===== config.mk =====
export PLATFORM = asap7
export DESIGN_NAME = alu_divide_seq_flat
export DESIGN_NICKNAME = d
export VERILOG_FILES = /design/src/rtl/alu_pkg.sv /design/src/rtl/alu_divide_seq_if.sv /design/src/rtl/alu_divide_step.sv /design/src/rtl/alu_divide_seq.sv /design/src/flat_wrapper.sv
export SDC_FILE = /design/constraint.sdc
export NUM_CORES = 1
export LEC_CHECK = 0
export ABC_AREA = 1
export BUFFER_PORTS_ARGS = -buffer_cell BUFx2_ASAP7_75t_R
export CAP_MARGIN = 20
export CORE_ASPECT_RATIO = 0.7
export CORE_MARGIN = 1
export CORE_UTILIZATION = 55
export CORNER = BC
export CTS_CLUSTER_SIZE = 30
export DETAILED_ROUTE_END_ITERATION = 10
export GPL_ROUTABILITY_DRIVEN = 0
export GPL_TIMING_DRIVEN = 0
export HOLD_SLACK_MARGIN = 2.0
export PLACE_DENSITY = 0.84
export SETUP_SLACK_MARGIN = 2.0
export SYNTH_ARGS = -nofsm -noshare
export SYNTH_HDL_FRONTEND = slang
export SYNTH_SLANG_ARGS = --single-unit

===== constraint.sdc =====
# times in ps, capacitances in fF
create_clock -name clk -period 540 [get_ports clk]
set_input_delay 27 -clock clk [delete_from_list [all_inputs] [get_ports clk]]
set_output_delay 27 -clock clk [all_outputs]
set_load 5 [all_outputs]

===== src/rtl/alu_pkg.sv =====
// ---------------------------------------------------------------------------
// alu_pkg
// Shared definitions for the ALU datapath and its sequential divider:
//   - WIDTH          : operand/result width
//   - ALU_MUL/ALU_DIV: ALU select codes that route to the multi-cycle units
//   - div_state_e    : divider FSM state encoding
//   - magnitude()    : two's-complement absolute value (INT_MIN maps to
//                      2**(WIDTH-1), which is the correct unsigned magnitude)
// ---------------------------------------------------------------------------
package alu_pkg;

  localparam int WIDTH = 32;

  localparam logic [3:0] ALU_MUL = 4'h8;
  localparam logic [3:0] ALU_DIV = 4'h9;

  typedef enum logic [1:0] {
    IDLE = 2'd0,
    CALC = 2'd1,
    FIX  = 2'd2
  } div_state_e;

  function automatic logic [WIDTH-1:0] magnitude(input logic [WIDTH-1:0] v);
    return v[WIDTH-1] ? -v : v;
  endfunction

endpackage


===== src/rtl/alu_divide_seq_if.sv =====
// ---------------------------------------------------------------------------
// alu_divide_seq_if
// Start/done handshake between the datapath control unit and the divider.
//   start    : request a division (control -> divider)
//   a, b     : dividend / divisor, two's complement (control -> divider)
//   busy     : division in progress (divider -> control)
//   done     : one-cycle result-valid pulse (divider -> control)
//   div_zero : divisor was zero, held until the next accepted start
//   hi, lo   : remainder / quotient
// master = issuing side, slave = divider.
// ---------------------------------------------------------------------------
interface alu_divide_seq_if #(
  parameter int WIDTH = 32
);
  logic             start;
  logic [WIDTH-1:0] a;
  logic [WIDTH-1:0] b;
  logic             busy;
  logic             done;
  logic             div_zero;
  logic [WIDTH-1:0] hi;
  logic [WIDTH-1:0] lo;

  modport master (
    output start, a, b,
    input  busy, done, div_zero, hi, lo
  );

  modport slave (
    input  start, a, b,
    output busy, done, div_zero, hi, lo
  );
endinterface


===== src/rtl/alu_divide_step.sv =====
// ---------------------------------------------------------------------------
// alu_divide_step
// One combinational restoring-division step on unsigned magnitudes.
//   rem_i   : current partial remainder (always < div_i)
//   q_msb_i : next dividend bit shifted into the remainder
//   div_i   : divisor magnitude
//   rem_o   : partial remainder after the step
//   q_bit_o : quotient bit produced by this step
// Kept standalone so an unrolled or higher-radix divider can chain copies.
// ---------------------------------------------------------------------------
module alu_divide_step #(
  parameter int WIDTH = 32
) (
  input  logic [WIDTH-1:0] rem_i,
  input  logic             q_msb_i,
  input  logic [WIDTH-1:0] div_i,
  output logic [WIDTH-1:0] rem_o,
  output logic             q_bit_o
);

  logic [WIDTH:0]   shifted;
  logic [WIDTH-1:0] trial;

  always_comb begin
    // The shifted remainder needs one extra bit before the compare, since
    // 2*rem + 1 can exceed WIDTH bits when the divisor is large.
    shifted = {rem_i, q_msb_i};
    q_bit_o = (shifted >= {1'b0, div_i});
    // When the subtraction is taken the result is < div_i, so the low WIDTH
    // bits of a modulo-2**WIDTH subtract are exact.
    trial   = shifted[WIDTH-1:0] - div_i;
    rem_o   = q_bit_o ? trial : shifted[WIDTH-1:0];
  end

endmodule


===== src/rtl/alu_divide_seq.sv =====
// ---------------------------------------------------------------------------
// alu_divide_seq
// Multi-cycle signed divider for the ALU divide operation. One restoring
// step per clock on magnitudes, then a single fix-up cycle applies signs:
// quotient truncates toward zero, remainder takes the dividend's sign.
//   clk : system clock, rising edge
//   clr : asynchronous active-high reset; abandons any division in flight
//   bus : alu_divide_seq_if.slave (start, a, b, busy, done, div_zero, hi, lo)
// Divide by zero finishes in one edge with lo = all ones, hi = a, div_zero.
// ---------------------------------------------------------------------------
module alu_divide_seq
  import alu_pkg::*;
(
  input  logic                  clk,
  input  logic                  clr,
  alu_divide_seq_if.slave       bus
);

  localparam int               CNT_W    = $clog2(WIDTH);
  localparam logic [CNT_W-1:0] CNT_LAST = CNT_W'(WIDTH - 1);

  div_state_e       state_q,   state_d;
  logic [CNT_W-1:0] cnt_q,     cnt_d;
  logic [WIDTH-1:0] rem_q,     rem_d;      // partial remainder
  logic [WIDTH-1:0] quo_q,     quo_d;      // dividend shifts out, quotient shifts in
  logic [WIDTH-1:0] dvsr_q,    dvsr_d;     // divisor magnitude
  logic             sgn_quo_q, sgn_quo_d;
  logic             sgn_rem_q, sgn_rem_d;
  logic             busy_q,    busy_d;
  logic             done_q,    done_d;
  logic             dz_q,      dz_d;
  logic [WIDTH-1:0] hi_q,      hi_d;
  logic [WIDTH-1:0] lo_q,      lo_d;

  logic [WIDTH-1:0] step_rem;
  logic             step_qbit;

  alu_divide_step #(.WIDTH(WIDTH)) u_step (
    .rem_i   (rem_q),
    .q_msb_i (quo_q[WIDTH-1]),
    .div_i   (dvsr_q),
    .rem_o   (step_rem),
    .q_bit_o (step_qbit)
  );

  always_ff @(posedge clk or posedge clr) begin
    if (clr) begin
      state_q   <= IDLE;
      cnt_q     <= '0;
      rem_q     <= '0;
      quo_q     <= '0;
      dvsr_q    <= '0;
      sgn_quo_q <= 1'b0;
      sgn_rem_q <= 1'b0;
      busy_q    <= 1'b0;
      done_q    <= 1'b0;
      dz_q      <= 1'b0;
      hi_q      <= '0;
      lo_q      <= '0;
    end else begin
      state_q   <= state_d;
      cnt_q     <= cnt_d;
      rem_q     <= rem_d;
      quo_q     <= quo_d;
      dvsr_q    <= dvsr_d;
      sgn_quo_q <= sgn_quo_d;
      sgn_rem_q <= sgn_rem_d;
      busy_q    <= busy_d;
      done_q    <= done_d;
      dz_q      <= dz_d;
      hi_q      <= hi_d;
      lo_q      <= lo_d;
    end
  end

  always_comb begin
    state_d   = state_q;
    cnt_d     = cnt_q;
    rem_d     = rem_q;
    quo_d     = quo_q;
    dvsr_d    = dvsr_q;
    sgn_quo_d = sgn_quo_q;
    sgn_rem_d = sgn_rem_q;
    busy_d    = busy_q;
    done_d    = 1'b0;
    dz_d      = dz_q;
    hi_d      = hi_q;
    lo_d      = lo_q;

    case (state_q)
      IDLE: begin
        if (bus.start) begin
          if (bus.b == '0) begin
            lo_d   = '1;
            hi_d   = bus.a;
            dz_d   = 1'b1;
            done_d = 1'b1;
          end else begin
            quo_d     = magnitude(bus.a);
            dvsr_d    = magnitude(bus.b);
            sgn_quo_d = bus.a[WIDTH-1] ^ bus.b[WIDTH-1];
            sgn_rem_d = bus.a[WIDTH-1];
            rem_d     = '0;
            cnt_d     = '0;
            dz_d      = 1'b0;
            busy_d    = 1'b1;
            state_d   = CALC;
          end
        end
      end

      CALC: begin
        rem_d = step_rem;
        quo_d = {quo_q[WIDTH-2:0], step_qbit};
        cnt_d = cnt_q + CNT_W'(1);
        if (cnt_q == CNT_LAST) begin
          state_d = FIX;
        end
      end

      FIX: begin
        lo_d    = sgn_quo_q ? -quo_q : quo_q;
        hi_d    = sgn_rem_q ? -rem_q : rem_q;
        done_d  = 1'b1;
        busy_d  = 1'b0;
        state_d = IDLE;
      end

      default: begin
        state_d = IDLE;
      end
    endcase
  end

  assign bus.busy     = busy_q;
  assign bus.done     = done_q;
  assign bus.div_zero = dz_q;
  assign bus.hi       = hi_q;
  assign bus.lo       = lo_q;

endmodule


===== src/flat_wrapper.sv =====
// flat-port wrapper written by rule: the top's interface ports become plain ports
module alu_divide_seq_flat import alu_pkg::*;
  (clk, clr, bus_start, bus_a, bus_b, bus_busy, bus_done, bus_div_zero, bus_hi, bus_lo);
  alu_divide_seq_if #(.WIDTH(32)) bus_i ();
  input  logic clk;
  input  logic clr;
  input wire logic [$bits(bus_i.start)-1:0] bus_start;
  input wire logic [$bits(bus_i.a)-1:0] bus_a;
  input wire logic [$bits(bus_i.b)-1:0] bus_b;
  output wire logic [$bits(bus_i.busy)-1:0] bus_busy;
  output wire logic [$bits(bus_i.done)-1:0] bus_done;
  output wire logic [$bits(bus_i.div_zero)-1:0] bus_div_zero;
  output wire logic [$bits(bus_i.hi)-1:0] bus_hi;
  output wire logic [$bits(bus_i.lo)-1:0] bus_lo;
  assign bus_i.start = bus_start;
  assign bus_i.a = bus_a;
  assign bus_i.b = bus_b;
  assign bus_busy = bus_i.busy;
  assign bus_done = bus_i.done;
  assign bus_div_zero = bus_i.div_zero;
  assign bus_hi = bus_i.hi;
  assign bus_lo = bus_i.lo;
  alu_divide_seq u_core (.clk(clk), .clr(clr), .bus(bus_i));
endmodule

===== asap7_excerpts/config.mk =====
# Excerpt of asap7/config.mk
# A value set with ?= is a default, which the design's own settings replace.
export DONT_USE_CELLS          = *x1p*_ASAP7* *xp*_ASAP7*
export DONT_USE_CELLS          += SDF* ICG*
export MIN_ROUTING_LAYER       ?= M2
export MIN_CLK_ROUTING_LAYER   ?= M4
export MAX_ROUTING_LAYER       ?= M7

===== asap7_excerpts/tech.lef =====
# Excerpt of asap7/lef/asap7_tech_1x_201209.lef
LAYER M1
  TYPE ROUTING ;
  DIRECTION VERTICAL ;
  PITCH 0.036 ;
  WIDTH 0.018 ;
END M1
LAYER M2
  TYPE ROUTING ;
  DIRECTION HORIZONTAL ;
  WIDTH 0.018 ;
  PITCH 0.045 0.036 ;
END M2
LAYER M3
  TYPE ROUTING ;
  DIRECTION VERTICAL ;
  PITCH 0.036 ;
  WIDTH 0.018 ;
END M3
LAYER M4
  TYPE ROUTING ;
  DIRECTION HORIZONTAL ;
  PITCH 0.048 ;
  WIDTH 0.024 ;
END M4
LAYER M5
  TYPE ROUTING ;
  DIRECTION VERTICAL ;
  PITCH 0.048 ;
  WIDTH 0.024 ;
END M5
LAYER M6
  TYPE ROUTING ;
  DIRECTION HORIZONTAL ;
  PITCH 0.064 ;
  WIDTH 0.032 ;
END M6
LAYER M7
  TYPE ROUTING ;
  DIRECTION VERTICAL ;
  PITCH 0.064 ;
  WIDTH 0.032 ;
  TYPE ROUTING ;
  DIRECTION VERTICAL ;
END M7
# Excerpt of asap7/lef/asap7sc7p5t_28_R_1x_220121a.lef
SITE asap7sc7p5t
  CLASS CORE ;
  SIZE 0.054 BY 0.270 ;
END asap7sc7p5t

===== asap7_excerpts/setRC.tcl =====
# Excerpt of asap7/setRC.tcl
# Resistance in kohm and capacitance in fF, per um of wire. Final timing uses extracted values instead.
set_layer_rc -layer M2 -resistance 4.62311E-02 -capacitance 1.84542E-01
set_layer_rc -layer M3 -resistance 3.63251E-02 -capacitance 1.53955E-01
set_layer_rc -layer M4 -resistance 2.03083E-02 -capacitance 1.89434E-01
set_layer_rc -layer M5 -resistance 1.93005E-02 -capacitance 1.71593E-01
set_layer_rc -layer M6 -resistance 1.18619E-02 -capacitance 1.76146E-01
set_layer_rc -layer M7 -resistance 1.25311E-02 -capacitance 1.47030E-01
set_wire_rc -signal -resistance 3.23151E-02 -capacitance 1.73323E-01
set_wire_rc -clock -resistance 5.13971E-02 -capacitance 1.44549E-01

===== asap7_excerpts/cells.lib =====
/* Parts of the Liberty data used for synthesis and timing (excerpt, values as in the source). It
   holds, for a selection of cell families, the type with the most total area after synthesis (run
   1). Some cells of the worst setup path after synthesis (run 1) are included. Some of that path's
   arcs have their delay table, with only the index points near the path's slews and loads. Units
   and nominal conditions, the same in each file, are given once. Other cells, attributes and tables
   are omitted. */
/* asap7/lib/NLDM/asap7sc7p5t_AO_RVT_FF_nldm_211120.lib.gz */
library (asap7sc7p5t_AO_RVT_FF_nldm_211120) {
  delay_model : table_lookup;
  capacitive_load_unit (1,ff);
  leakage_power_unit : "1pW";
  time_unit : "1ps";
  voltage_unit : "1V";
  nom_temperature : 0;
  nom_voltage : 0.77;
  operating_conditions (PVT_0P77V_0C) {
    process : 1;
    temperature : 0;
    voltage : 0.77;
  }
  lu_table_template (delay_template_7x7_x1) {
    variable_1 : input_net_transition;
    variable_2 : total_output_net_capacitance;
  }
  cell (AOI21x1_ASAP7_75t_R) {
    area : 0.11664;
    pin (Y) {
      direction : output;
      function : "(!A1 * !B) + (!A2 * !B)";
      timing () {
        related_pin : "A1";
        timing_sense : negative_unate;
        timing_type : combinational;
        cell_fall (delay_template_7x7_x1) {
          index_1 ("10, 20, 40");
          index_2 ("1.44, 2.88, 5.76");
          values ( \
            "9.24866, 12.1756, 17.986", \
            "11.6772, 15.1407, 21.0177", \
            "14.7353, 19.315, 26.7816" \
          );
        }
      }
    }
    pin (A1) {
      direction : input;
      capacitance : 1.23979;
      rise_capacitance : 1.22328;
      fall_capacitance : 1.23979;
    }
    pin (A2) {
      direction : input;
      capacitance : 1.08977;
      rise_capacitance : 1.08884;
      fall_capacitance : 1.08977;
    }
    pin (B) {
      direction : input;
      capacitance : 1.24162;
      rise_capacitance : 1.24162;
      fall_capacitance : 1.23913;
    }
  }
}
/* asap7/lib/NLDM/asap7sc7p5t_INVBUF_RVT_FF_nldm_220122.lib.gz */
library (asap7sc7p5t_INVBUF_RVT_FF_nldm_211120) {
  lu_table_template (delay_template_7x7_x1) {
    variable_1 : input_net_transition;
    variable_2 : total_output_net_capacitance;
  }
  cell (INVx1_ASAP7_75t_R) {
    area : 0.04374;
    pin (Y) {
      direction : output;
      function : "!A";
      timing () {
        related_pin : "A";
        timing_sense : negative_unate;
        timing_type : combinational;
        cell_rise (delay_template_7x7_x1) {
          index_1 ("10, 20, 40");
          index_2 ("0.72, 1.44");
          values ( \
            "6.61307, 8.77241", \
            "8.68634, 11.5546", \
            "11.5826, 15.3862" \
          );
        }
      }
    }
    pin (A) {
      direction : input;
      capacitance : 0.683716;
      rise_capacitance : 0.683678;
      fall_capacitance : 0.683716;
    }
  }
}
/* asap7/lib/NLDM/asap7sc7p5t_OA_RVT_FF_nldm_211120.lib.gz */
library (asap7sc7p5t_OA_RVT_FF_nldm_211120) {
  lu_table_template (delay_template_7x7_x1) {
    variable_1 : input_net_transition;
    variable_2 : total_output_net_capacitance;
  }
  cell (OAI21x1_ASAP7_75t_R) {
    area : 0.11664;
    leakage_power () {
      value : 91.5746;
    }
    pin (Y) {
      direction : output;
      function : "(!A1 * !A2) + (!B)";
      timing () {
        related_pin : "A2";
        timing_sense : negative_unate;
        timing_type : combinational;
        cell_fall (delay_template_7x7_x1) {
          index_1 ("10, 20, 40");
          index_2 ("1.44, 2.88");
          values ( \
            "8.62288, 11.5487", \
            "10.1542, 13.3661", \
            "12.3779, 16.1787" \
          );
        }
      }
    }
    pin (A1) {
      direction : input;
      capacitance : 1.23921;
      rise_capacitance : 1.23921;
      fall_capacitance : 1.22492;
    }
    pin (A2) {
      direction : input;
      capacitance : 1.07892;
      rise_capacitance : 1.07761;
      fall_capacitance : 1.07892;
    }
    pin (B) {
      direction : input;
      capacitance : 1.37889;
      rise_capacitance : 1.37827;
      fall_capacitance : 1.37889;
    }
  }
}
/* asap7/lib/NLDM/asap7sc7p5t_SIMPLE_RVT_FF_nldm_211120.lib.gz */
library (asap7sc7p5t_SIMPLE_RVT_FF_nldm_250407) {
  lu_table_template (delay_template_7x7) {
    variable_1 : input_net_transition;
    variable_2 : total_output_net_capacitance;
  }
  cell (NAND2x1_ASAP7_75t_R) {
    area : 0.08748;
    cell_leakage_power : 73.0228;
    leakage_power () {
      value : 73.0228;
    }
    pin (Y) {
      direction : output;
      function : "(!A) + (!B)";
      timing () {
        related_pin : "B";
        timing_sense : negative_unate;
        timing_type : combinational;
        cell_fall (delay_template_7x7) {
          index_1 ("10, 20, 40");
          index_2 ("1.44, 2.88");
          values ( \
            "8.04685, 11.0664", \
            "9.95867, 13.8238", \
            "12.2779, 17.3905" \
          );
        }
      }
    }
    pin (A) {
      direction : input;
      capacitance : 1.07898;
      rise_capacitance : 1.07898;
      fall_capacitance : 1.04531;
    }
    pin (B) {
      direction : input;
      capacitance : 1.08055;
      rise_capacitance : 1.07894;
      fall_capacitance : 1.08055;
    }
  }
  cell (NOR2x1_ASAP7_75t_R) {
    area : 0.08748;
    pin (Y) {
      direction : output;
      function : "(!A * !B)";
      timing () {
        related_pin : "B";
        timing_sense : negative_unate;
        timing_type : combinational;
        cell_fall (delay_template_7x7) {
          index_1 ("20, 40");
          index_2 ("0.72, 1.44, 2.88");
          values ( \
            "8.81029, 11.4265, 15.6103", \
            "11.1162, 14.5169, 20.0074" \
          );
        }
      }
    }
    pin (A) {
      direction : input;
      capacitance : 1.08944;
      rise_capacitance : 1.05275;
      fall_capacitance : 1.08944;
    }
    pin (B) {
      direction : input;
      capacitance : 1.10419;
      rise_capacitance : 1.10419;
      fall_capacitance : 1.10223;
    }
  }
}
/* asap7/lib/NLDM/asap7sc7p5t_SEQ_RVT_FF_nldm_220123.lib */
library (asap7sc7p5t_SEQ_RVT_FF_nldm_220123) {
  lu_table_template (delay_template_7x7) {
    variable_1 : input_net_transition;
    variable_2 : total_output_net_capacitance;
  }
  cell (DFFASRHQNx1_ASAP7_75t_R) {
    area : 0.37908;
    leakage_power () {
      value : 190.671;
    }
    pin (QN) {
      direction : output;
      function : "IQN";
      timing () {
        related_pin : "CLK";
        timing_sense : non_unate;
        timing_type : rising_edge;
        cell_rise (delay_template_7x7) {
          index_1 ("5, 10");
          index_2 ("1.44, 2.88, 5.76, 11.52");
          values ( \
            "40.4758, 46.3054, 55.9834, 72.4464", \
            "42.001, 47.8334, 57.5094, 74.0094" \
          );
        }
      }
    }
    pin (CLK) {
      direction : input;
      capacitance : 0.503152;
      rise_capacitance : 0.503152;
      fall_capacitance : 0.502958;
    }
    pin (D) {
      direction : input;
      capacitance : 0.623429;
      rise_capacitance : 0.623429;
      fall_capacitance : 0.620511;
    }
    pin (RESETN) {
      direction : input;
      capacitance : 0.802909;
      rise_capacitance : 0.802909;
      fall_capacitance : 0.800303;
    }
    pin (SETN) {
      direction : input;
      capacitance : 1.16446;
      rise_capacitance : 1.16211;
      fall_capacitance : 1.16446;
    }
    ff (IQN,IQNN) {
      clear : "!SETN";
      clocked_on : "CLK";
      next_state : "!D";
      preset : "!RESETN";
    }
  }
}

Cells and area after synthesis (run 1), for the excerpt's cell types --
Cells by type:
- DFFASRHQNx1 | number 172, total area 65.202 µm²
- OAI21x1 | number 177, total area 20.645 µm²
- NAND2x1 | number 231, total area 20.208 µm²
- NOR2x1 | number 200, total area 17.496 µm²
- AOI21x1 | number 103, total area 12.014 µm²
- INVx1 | number 274, total area 11.985 µm²
- other types (32) | number 681, total area 76.108 µm²
- all cells | number 1838, total area 223.657 µm²

Worst setup path after synthesis (run 1), arc by arc --
OpenSTA, ideal clock, no wires.
Start of the path: path kind reg2reg, clock arrival at the launching flip-flop 0.0 ps
Arc by arc:
- DFFASRHQNx1 | arc CLK -> QN, edge in and out rise -> rise, input slew 0.0 ps, load 3.89 fF, cell delay 48.2 ps, output arrival 48.2 ps
- INVx1 | arc A -> Y, edge in and out rise -> fall, input slew 33.2 ps, load 3.85 fF, cell delay 19.9 ps, output arrival 68.1 ps
- NAND2x1 | arc B -> Y, edge in and out fall -> rise, input slew 25.6 ps, load 2.88 fF, cell delay 18.8 ps, output arrival 86.9 ps
- AND2x2 | arc A -> Y, edge in and out rise -> rise, input slew 24.3 ps, load 2.80 fF, cell delay 20.3 ps, output arrival 107.2 ps
- NAND2x1 | arc B -> Y, edge in and out rise -> fall, input slew 12.7 ps, load 1.79 fF, cell delay 9.3 ps, output arrival 116.6 ps
- INVx1 | arc A -> Y, edge in and out fall -> rise, input slew 12.3 ps, load 1.22 fF, cell delay 8.7 ps, output arrival 125.3 ps
- AOI21x1 | arc A1 -> Y, edge in and out rise -> fall, input slew 10.8 ps, load 2.65 fF, cell delay 11.9 ps, output arrival 137.2 ps
- OAI21x1 | arc A2 -> Y, edge in and out fall -> rise, input slew 18.6 ps, load 2.20 fF, cell delay 14.6 ps, output arrival 151.8 ps
- AND2x2 | arc A -> Y, edge in and out rise -> rise, input slew 20.0 ps, load 2.18 fF, cell delay 18.7 ps, output arrival 170.5 ps
- OAI21x1 | arc A2 -> Y, edge in and out rise -> fall, input slew 10.8 ps, load 1.62 fF, cell delay 9.1 ps, output arrival 179.6 ps
- NAND2x1 | arc A -> Y, edge in and out fall -> rise, input slew 12.9 ps, load 6.16 fF, cell delay 25.0 ps, output arrival 204.7 ps
- BUFx2 | arc A -> Y, edge in and out rise -> rise, input slew 41.9 ps, load 10.91 fF, cell delay 34.5 ps, output arrival 239.2 ps
- NOR2x1 | arc B -> Y, edge in and out rise -> fall, input slew 35.6 ps, load 1.22 fF, cell delay 12.9 ps, output arrival 252.1 ps
- OAI21x1 | arc A1 -> Y, edge in and out fall -> rise, input slew 16.9 ps, load 0.62 fF, cell delay 10.6 ps, output arrival 262.6 ps
End of the path: arrival 262.6 ps, data required time 524.8 ps, path slack 262.2 ps

==> summary.md, run 1 <==
| Metric | Value |
|---|---|
| Vias in the first global route | `15800` |
| Vias per cell | `7.47` |
| Final worst path period need | `326 ps` |
| Residual DRC | `0` |
| Global-route wire length before repair | `8330 um` |
| Yosys warns | `1` |
| Routed wl M4 | `1000 um` |
| Height of the die | `18.9 um` |
| R2r startpoint | `u_core.rem_q[2]` |
| Worst hold start | `bus_a[14]` |
| Commonest non-fill, non-tap cell in the layout | `INVx1` |
| Post-cts sizing count | `0` |
| Ant. Diodes | `0` |
| M2 Wirelength | `1890 um` |
| M3 routed wirelength | `2440 um` |
| WP buf/inv | `3` |
| Setup CP Type | `flop to flop` |
| Final setup TNS | `0 ps` |
| Clock slew at reported path FFs | `16 ps` |
| Final net count | `2279` |
| Post-Layout Inst Area | `256 um2` |
| Power per cell area | `19200 mW/mm2` |
| ANT nets after route | `0` |
| Leakage power | `149 nW` |
| CTS tree | `done` |
| Max-slew violations | `0` |
| Drt first pass iters | `4` |
| Adder and majority gate portion of the synthesized area | `0.267%` |
| Min-delay worst type | `input port to flop` |
| Cts bufs inserted | `17` |
| Fmax | `3060 MHz` |
| Io pins | `134` |
| Initial drt markers | `340` |
| Worst Hold Path EP | `u_core.quo_q[14]` |
| Worst-Skew Late Latency | `63 ps` |
| Full die area | `493 um2` |
| Compound-cell area share of the yosys netlist | `24.3%` |
| Worst hold stages | `5` |
| RSZ-0062 raised after global routing | `no` |
| Top Metal Used | `M6` |
| Measured slew at the worst slew-check pin | `121 ps` |
| H-Tree Depth | `4` |
| Slowest cell on crit path | `DFFASRHQNx1` |
| Commonest cells after routing, fill and taps aside | `273 x INVx1, 233 x BUFx2, 231 x NAND2x1` |
| Critical Path, Cell by Cell | `INVx1 -> NAND2x1 -> AND2x2 -> NAND2x1 -> INVx1 -> AOI21x1 -> OAI21x1 -> AND2x2 -> OAI21x1 -> NAND2x1 -> BUFx2 -> NOR2x1 -> OAI21x1` |
| Worst r2r path cells | `13` |
| Cell taking the most area after synthesis | `DFFASRHQNx1` |
| Top cell type's share of synthesized area | `29.2%` |
| CP max FO | `10` |
| Total track usage | `13.3%` |
| Layout cell share with drive strength beyond 1 | `25.9%` |
| Clock skew | `6.69 ps` |
| Clock Path Buffers | `2` |
| Reg2reg end | `u_core.rem_q[19]` |
| Post-synthesis simple-gate area fraction | `28.8%` |
| Via count | `17500` |
| Largest family of logic cells by synthesized area | `simple AND/OR/NAND/NOR gates` |
| Mapped Area | `224 um2` |
| Chip width | `26.1 um` |
| Sequential fraction of the synthesis area | `29.2%` |
| R2R setup slack | `214 ps` |
| Placed Instances | `2269` |
| Final period utilization | `60.4%` |
| Clk sinks | `172` |
| Max cap viols | `0` |
| Critical Path RT | `584 ps` |
| Rows | `62` |
| Maximum vdd ir drop | `6.73 mV` |
| Largest net degree at the start of global routing | `57` |
| Mapped Cells | `1838` |
| Yosys reg bits | `172` |
| Avg WL per Cell | `2.33 um` |
| Total grt overflow | `0` |
| Outcome | `complete, no violations` |
| Final wirelength | `5460 um` |
| Slowest stage delay, CP | `53 ps` |
| Area grow syn2layout | `14.6%` |
| CP top delay family | `simple AND/OR/NAND/NOR gates` |
| # setup viols final | `0` |
| Final Non-Filler Cells | `2347` |
| Cell Area, Placed | `245 um2` |
| Initial core utilization | `55.6%` |
| Critical Path Source Type | `flop` |
| Relative slew slack | `62.3%` |
| Synthesized area per cell | `0.122 um2` |
| XOR/XNOR share of the synthesized area | `8.82%` |
| Critical Path AT | `370 ps` |
| Clk root buf | `BUFx8` |
| Top post-synthesis cells by area | `DFFASRHQNx1 29%, OAI21x1 9.2%, NAND2x1 9.0%, NOR2x1 7.8%, XOR2x2 5.4%` |
| DP HPWL | `4450 um` |
| IO Port Bufs | `133` |
| Count of different cell masters after synthesis | `38` |
| Final hold violations | `0` |
| Core Box Area | `402 um2` |
| Endpoint class of the critical path | `flop` |
-- flip-flops by register name (all words and copies together) (netlist names) --
signal and flops:
u_core.rem_q 32, u_core.bus.div_zero 1, u_core.quo_q 32, u_core.bus.busy 1, u_core.bus.lo 32, u_core.state_q 2
u_core.dvsr_q 32, u_core.bus.done 1, u_core.bus.hi 32, u_core.sgn_rem_q 1, u_core.cnt_q 5, u_core.sgn_quo_q 1
-- cells in the mapped netlist (all sizes together) --
| cell type | n |
|---|---|
| AOI22 | 12 |
| OR5 | 8 |
| XOR2 | 76 |
| AND3 | 80 |
| OAI21 | 177 |
| OA21 | 50 |
| OAI22 | 12 |
| AO32 | 4 |
| XNOR2 | 47 |
| BUF | 75 |
| OR2 | 12 |
| NAND3 | 33 |
| INV | 277 |
| TIEHI | 1 |
| AO31 | 1 |
| NOR2 | 204 |
| OR3 | 6 |
| MAJ | 3 |
| NOR3 | 7 |
| NAND2 | 236 |
| OR4 | 10 |
| AO22 | 2 |
| DFFASRHQN | 172 |
| AND2 | 81 |
| FA | 1 |
| AND4 | 9 |
| AO21 | 139 |
| AOI21 | 103 |
-- where the power goes --
part | switching, mW | internal [mW] | total [mW]
combinational | 1.91 | 1.48 | 3.39
clock | 0.215 | 0.368 | 0.584
sequential | 0.208 | 0.746 | 0.953
total | 2.33 | 2.59 | 4.92
-- metrics by stage --
| stage | util, % | hold slack [ps] | total power, mW | setup WS [ps] |
|---|---|---|---|---|
| after global routing | 63.7 | 3.10 | 5.07 | 206 |
| final | 63.7 | 2.17 | 4.92 | 214 |
| after detailed placement | 61.0 | 38.2 | 4.30 | 231 |
| after CTS | 63.7 | 2.02 | 4.89 | 218 |
| after global placement | 60.8 | 38.1 | 4.25 | 71.6 |
| after floorplan | - | 33.8 | 3.91 | 189 |
-- tightest hold or removal path, stage by stage --
cell and delay (ps):
BUFx2 12, INVx1 11, NOR2x1 11, OAI22x1 10, OAI21x1 7
-- timing repair --
action                     4_1_cts  5_1_grt
setup endpoints to repair        0        0
hold buffers                    46        1
hold endpoints to repair        72        1
setup buffers                    0        0
-- layer usage --
| layer | track usage [%] | up-vias |
|---|---|---|
| M1 | - | 6465 |
| M2 | 32.8 | 9438 |
| M3 | 24.2 | 1489 |
| M4 | 6.35 | 145 |
| M5 | 2.33 | 6 |
| M6 | 0 | 0 |
| M7 | 0 | - |
-- how the worst max path moves through the flow --
stage                    start             endpoint  slack [ps]  cells after the start
6_report       u_core.rem_q[2]     u_core.rem_q[19]         214                     13
5_1_grt        u_core.rem_q[2]     u_core.rem_q[21]         206                     13
4_1_cts        u_core.rem_q[2]     u_core.rem_q[19]         218                     13
3_5_place_dp          bus_b[0]     u_core.bus.lo[7]         231                     13
3_3_place_gp               clr  u_core.bus.div_zero          72                      2
2_1_floorplan              clr      u_core.bus.busy         189                      1
-- cell type report --
type / instances / area (um2)
fillers: 2060 / 146
well taps: 124 / 3.62
flip-flops and latches: 172 / 65.2
clock inverters: 7 / 0.583
inverters: 277 / 12.2
repair buffers: 183 / 14.1
tie cells: 172 / 7.52
multi-input cells: 1313 / 139
plain buffers: 75 / 7.04
clock buffers: 24 / 6.82
-- kinds of logic after synthesis --
logic type,Yosys count
AOI/OAI and AO/OA,500
xor gates and xnor gates,123
adders and majority gates,4
buffers and inverters,352
DFF,172
other,1
and+or+nand+nor,686
No activity file was read; power rests on OpenSTA's default activity.
==> inputs of run 2 (changes only) <==
==> constraint.sdc (replaced) <==
# times in ps, capacitances in fF
create_clock -name clk -period 308 [get_ports clk]
set_input_delay 15.4 -clock clk [delete_from_list [all_inputs] [get_ports clk]]
set_output_delay 15.4 -clock clk [all_outputs]
set_load 5 [all_outputs]
==> run 2 against run 1 <==
  * Clock-buffer cell count is 4 lower
  * Worst hold slack gained 1.4 ps
  * Non-clock buffer count increased by 76
==> summary.md, run 2 (synthesis gave the netlist of run 1 again) <==
| Metric | Value |
|---|---|
| Area of the multi-input gates | `139 um2` |
| Routed wl M4 | `989 um` |
| CP top delay family | `simple AND/OR/NAND/NOR gates` |
| Final hold violations | `0` |
| Maximum vdd ir drop | `11.7 mV` |
| Vias in the first global route | `16200` |
| DP HPWL | `4390 um` |
| Slowest stage delay, CP | `56 ps` |
| Most common cell on crit path | `OAI21x1` |
| Fmax | `3300 MHz` |
| M3 routed wirelength | `2510 um` |
| Area grow syn2layout | `16.9%` |
| Rows | `62` |
| Leakage power | `151 nW` |
| Seq pwr share | `19.4%` |
| Setup CP Type | `flop to flop` |
| Height of the die | `18.9 um` |
| Via count | `18100` |
| Clk root buf | `BUFx8` |
| Layout cell share with drive strength beyond 1 | `28.5%` |
| Avg WL per Cell | `2.29 um` |
| Full die area | `493 um2` |
| Final period utilization | `98.4%` |
| Pre-CTS setup slack | `-0.0576 ps` |
| Clock power frac | `11.0%` |
| CP max FO | `10` |
| Core Box Area | `402 um2` |
| Cell Area, Placed | `245 um2` |
| Total grt overflow | `0` |
| Worst-Skew Late Latency | `66 ps` |
| Final wirelength | `5550 um` |
| RSZ-0062 raised after global routing | `yes` |
| Critical Path AT | `346 ps` |
| Drt first pass iters | `5` |
| Commonest non-fill, non-tap cell in the layout | `BUFx2` |
| Relative slew slack | `46.2%` |
| Filler cells | `2025` |
| Psw | `4.13 mW` |
| Sequential Area | `65.2 um2` |
| Initial drt markers | `366` |
| Largest net degree at the start of global routing | `58` |
| Clock slew at reported path FFs | `13 ps` |
| # setup viols final | `0` |
| Commonest cells after routing, fill and taps aside | `307 x BUFx2, 272 x INVx1, 230 x NAND2x1` |
| Clk sinks | `172` |
| Residual DRC | `0` |
| Power per cell area | `33000 mW/mm2` |
| Min-delay worst type | `input port to flop` |
| Design internal power | `4.49 mW` |
| ANT nets after route | `0` |
| Final net count | `2355` |
| WP buf/inv | `3` |
| Post-layout util | `65.0%` |
| Vias per cell | `7.46` |
| Clock skew | `11.0 ps` |
| Initial core utilization | `55.6%` |
| Measured slew at the worst slew-check pin | `172 ps` |
| Comb power frac | `69.6%` |
| Chip width | `26.1 um` |
| Final setup margin | `5.08 ps` |
| Critical Path RT | `351 ps` |
| Cts bufs inserted | `17` |
| Critical Path, Cell by Cell | `INVx2 -> NAND2x1 -> AND2x2 -> NAND2x1 -> INVx1 -> AOI21x1 -> OAI21x1 -> AND2x2 -> OAI21x1 -> NAND2x2 -> BUFx3 -> AO21x1 -> OAI21x1` |
| Switching Fraction | `47.9%` |
| Max-slew violations | `0` |
| Tot Pwr | `8.61 mW` |
| Max cap viols | `0` |
| Total track usage | `13.5%` |
| CTS tree | `done` |
| Slowest cell on crit path | `DFFASRHQNx1` |
| Post-Layout Inst Area | `261 um2` |
| Global-route wire length before repair | `8440 um` |
| H-Tree Depth | `4` |
| Final setup TNS | `0 ps` |
| Clock Path Buffers | `2` |
| Io pins | `134` |
| Endpoint class of the critical path | `flop` |
| Ant. Diodes | `0` |
| Outcome | `complete, no violations` |
| M2 Wirelength | `1920 um` |
| IO Port Bufs | `133` |
| Final worst path period need | `303 ps` |
| Critical Path Source Type | `flop` |
-- run 2: cell count changes in the layout (fill, tap and decap cells not counted) --
| cell | before | now |
|---|---|---|
| BUFx3 | 11 | 15 |
| NAND2x1 | 231 | 230 |
| BUFx16f | 19 | 18 |
| INVx1 | 273 | 272 |
| BUFx6f | 2 | 3 |
| CKINVDCx6p67 | 0 | 1 |
| INVx4 | 1 | 4 |
| BUFx2 | 233 | 307 |
| BUFx8 | 3 | 1 |
| INVx5 | 2 | 3 |
| NAND2x2 | 5 | 6 |
| BUFx12 | 5 | 1 |
| INVx3 | 6 | 7 |
-- run 2: timing repair --
item	CTS	global route
gates resized for setup	2	5
pin swaps	0	2
setup buffers	1	2
endpoints found under the setup margin	28	30
hold buffers	113	8
hold endpoints to repair	154	9
-- run 2: routing by layer --
metal,GRT usage [%],up-vias,part of all wire (%)
M1,-,6618,-
M2,33.1,9768,35
M3,24.9,1551,45
M4,5.99,149,18
M5,2.36,0,2.3
M6,0,0,0
M7,0,-,0
-- run 2: stage by stage --
| step | hold slack (ps) | cells |
|---|---|---|
| after CTS | 2.03 | 2414 |
| after global placement | 38.0 | 2266 |
| after global routing | 2.02 | 2424 |
| final | 3.60 | 2424 |
| after floorplan | 22.2 | 2009 |
| after detailed placement | 38.2 | 2268 |
-- run 2: final cells by class --
class,instances,share of cell area (%)
clock inverter,12,0.491
multi-input combinational,1313,53.3
tie,172,2.88
clock buffer,20,2.18
sequential,172,24.9
tap,124,1.38
buffer,75,2.73
inverter,277,4.69
timing repair buffer,259,7.43
-- run 2: worst paths after layout --
check | endpoint | startpoint | slack (ps) | cells past startpoint
worst min register to register | u_core.bus.hi[0] | u_core.bus.hi[0] | 39 | 1
worst min-delay path | u_core.dvsr_q[20] | bus_b[20] | 4 | 5
worst max-delay path | u_core.rem_q[11] | u_core.rem_q[2] | 5 | 13
worst max register to register | u_core.rem_q[11] | u_core.rem_q[2] | 5 | 13
min in group asynchronous | u_core.bus.hi[24] | clr | 7 | 6
max in group asynchronous | u_core.quo_q[1] | clr | 179 | 7
-- run 2: worst register-to-register path, delay by kind of cell (launching register included) --
family / cells / stage delay, ps
and+or+nand+nor: 5 / 93
AOI/OAI and AO/OA: 5 / 78
buffers and inverters: 3 / 58
DFF: 1 / 56
-- run 2: power groups by stage --
stage | Clock (mW) | Sequential, mW | Combinational, mW
detailed placement | 0 | 1.69 | 5.84
floorplan | 0 | 1.63 | 5.22
finish | 0.948 | 1.67 | 6.00
global route | 0.976 | 1.69 | 6.19
CTS | 0.948 | 1.67 | 5.91
global placement | 0 | 1.69 | 5.76
==> inputs of run 3 (changes only) <==
--- a/config.mk
+++ b/config.mk
@@ -9,7 +9,6 @@
 export BUFFER_PORTS_ARGS = -buffer_cell BUFx2_ASAP7_75t_R
 export CAP_MARGIN = 20
 export CORE_ASPECT_RATIO = 0.7
-export CORE_MARGIN = 1
 export CORE_UTILIZATION = 55
 export CORNER = BC
 export CTS_CLUSTER_SIZE = 30
@@ -17,7 +16,7 @@
 export GPL_ROUTABILITY_DRIVEN = 0
 export GPL_TIMING_DRIVEN = 0
 export HOLD_SLACK_MARGIN = 2.0
-export PLACE_DENSITY = 0.84
+export PLACE_DENSITY = 0.87
 export SETUP_SLACK_MARGIN = 2.0
 export SYNTH_ARGS = -nofsm -noshare
 export SYNTH_HDL_FRONTEND = slang
==> constraint.sdc (replaced) <==
# times in ps, capacitances in fF
create_clock -name clk -period 270 [get_ports clk]
set_input_delay 13.5 -clock clk [delete_from_list [all_inputs] [get_ports clk]]
set_output_delay 13.5 -clock clk [all_outputs]
set_load 5 [all_outputs]
==> run 3 against run 2 <==
  * The flow now finishes with violations (negative setup slack)
  * Die area unchanged
  * Non-clock buffer count increased by 122
  * Via count increased by 7.1%
  * Power increased by 29%
  * Clock-buffer cell count increased by 7
  * Final cell count increased by 5.0%
  * Design area increased by 5.6%
  * Sequential power increased by 11%
  * Fmax increased by 9.2%
  * First-iteration DRC count increased by 29%
  * Clock power increased by 19%
  * Register-to-register slack got worse by 13 ps
  * Critical endpoint is now u_core.rem_q[5]
==> summary.md, run 3 (synthesis gave the netlist of run 1 again) <==
| Metric | Value |
|---|---|
| Outcome | `finished with violations` |
| Failing checks | `negative setup slack` |
| Ant. Diodes | `0` |
| Avg WL per Cell | `2.41 um` |
| Pre-CTS setup slack | `-25.1 ps` |
| Layout cell share with drive strength beyond 1 | `34.2%` |
| Maximum vdd ir drop | `15.6 mV` |
| Vias per cell | `7.61` |
| Clk sinks | `172` |
| Routed wl M4 | `1130 um` |
| Clock Path Buffers | `2` |
| # setup viols final | `24` |
| Commonest non-fill, non-tap cell in the layout | `BUFx2` |
| Max cap viols | `0` |
| Fmax | `3600 MHz` |
| Chip width | `26.1 um` |
| Io pins | `134` |
| Setup CP Type | `flop to flop` |
| Final hold violations | `0` |
| Rows | `62` |
| Total grt overflow | `0` |
| H-Tree Depth | `4` |
| Final wirelength | `6140 um` |
| DP HPWL | `4420 um` |
| ANT nets after route | `0` |
| Tot Pwr | `11.1 mW` |
| Final period utilization | `103%` |
| M2 Wirelength | `1930 um` |
| Cts bufs inserted | `17` |
| Power per cell area | `40200 mW/mm2` |
| Full die area | `493 um2` |
| Final setup margin | `-7.48 ps` |
| IO Port Bufs | `133` |
| M3 routed wirelength | `2900 um` |
| Vias in the first global route | `16800` |
| Measured slew at the worst slew-check pin | `174 ps` |
| Critical Path RT | `315 ps` |
| Final Non-Filler Cells | `2544` |
| Clock slew at reported path FFs | `12 ps` |
| Leakage power | `167 nW` |
| CTS tree | `done` |
| Drt first pass iters | `4` |
| Height of the die | `18.9 um` |
| Initial drt markers | `471` |
| Clk root buf | `BUFx8` |
| Final net count | `2477` |
| Worst-Skew Late Latency | `63 ps` |
| Final worst path period need | `277 ps` |
| Min-delay worst type | `input port to async pin` |
| Relative slew slack | `45.7%` |
| Max-slew violations | `0` |
| Global-route wire length before repair | `8890 um` |
| R2R setup slack | `-7 ps` |
| Hold slack | `3.20 ps` |
| Initial core utilization | `55.6%` |
| Total track usage | `14.2%` |
| Top Metal Used | `M6` |
| Cell Area, Placed | `245 um2` |
| Post-Layout Inst Area | `276 um2` |
| Largest net degree at the start of global routing | `55` |
| Core Box Area | `402 um2` |
| Placed Instances | `2268` |
| Residual DRC | `0` |
| Critical Path AT | `323 ps` |
| CP max FO | `7` |
| Area grow syn2layout | `23.5%` |
| Endpoint class of the critical path | `flop` |
| RSZ-0062 raised after global routing | `yes` |
| Via count | `19400` |
| Commonest cells after routing, fill and taps aside | `307 x BUFx2, 254 x INVx1, 210 x NAND2x1` |
| Clock skew | `7.19 ps` |
| Critical Path Source Type | `flop` |
==> run 3: final cells by class <==
cell class                 instances  area (um2)
multi-input combinational       1313         141
fill                            1743         126
sequential                       172        65.2
timing repair buffer             383        31.0
inverter                         277        12.6
buffer                            73        7.61
tie                              172        7.52
clock buffer                      27        6.84
tap                              124        3.62
clock inverter                     3       0.277
==> run 3: path summary, 6_finish.rpt <==
kind	start	to	cells past startpoint
setup / recovery	u_core.rem_q[16]	u_core.rem_q[5]	14
hold / removal	clr	u_core.bus.lo[21]	5
setup reg to reg	u_core.rem_q[16]	u_core.rem_q[5]	14
hold reg to reg	u_core.bus.hi[9]	u_core.bus.hi[9]	1
max in group asynchronous	clr	u_core.rem_q[1]	6
min in group clk	bus_b[14]	u_core.dvsr_q[14]	5
==> run 3: routing by layer <==
layer / global-route usage [%] / vias up
M4: 6.12 / 240
M3: 27.1 / 1978
M2: 34.0 / 10300
M1: - / 6861
M7: 0 / -
M6: 0 / 0
M5: 2.85 / 10
==> run 3: worst max-delay path, cell delays in order, from the launching register on <==
cell and delay (ps):
DFFASRHQNx1 43, BUFx6f 17, XNOR2x2 31, NAND2x2 12, NOR2x1 14, NAND2x1 17
BUFx3 16, OAI21x1 9, OAI21x1 18, NAND2x2 13, BUFx6f 18, BUFx12f 15
NOR2x1 8, OAI21x1 9, NAND2x1 13
==> run 3: report_power, final <==
part / internal, mW / switching [mW]
combinational: 3.74 / 4.39
sequential: 1.49 / 0.356
clock: 0.720 / 0.414
total: 5.96 / 5.16
==> run 3: timing repair <==
item / in CTS / in global routing
gates resized for setup: 34 / 67
setup buffers: 62 / 59
gates cloned: 3 / 1
endpoints found under the hold margin: 156 / 0
pin swaps: 28 / 69
endpoints found under the setup margin: 42 / 47
hold buffers: 123 / 0
==> run 3: metrics by stage <==
| stage | utilization, % | setup TNS, ps |
|---|---|---|
| 2_1_floorplan | - | 0 |
| 3_3_place_gp | 60.8 | -1909 |
| 3_5_place_dp | 61.0 | -2402 |
| 4_1_cts | 66.6 | 0 |
| 5_1_grt | 68.6 | -179 |
| 6_report | 68.6 | -90.7 |
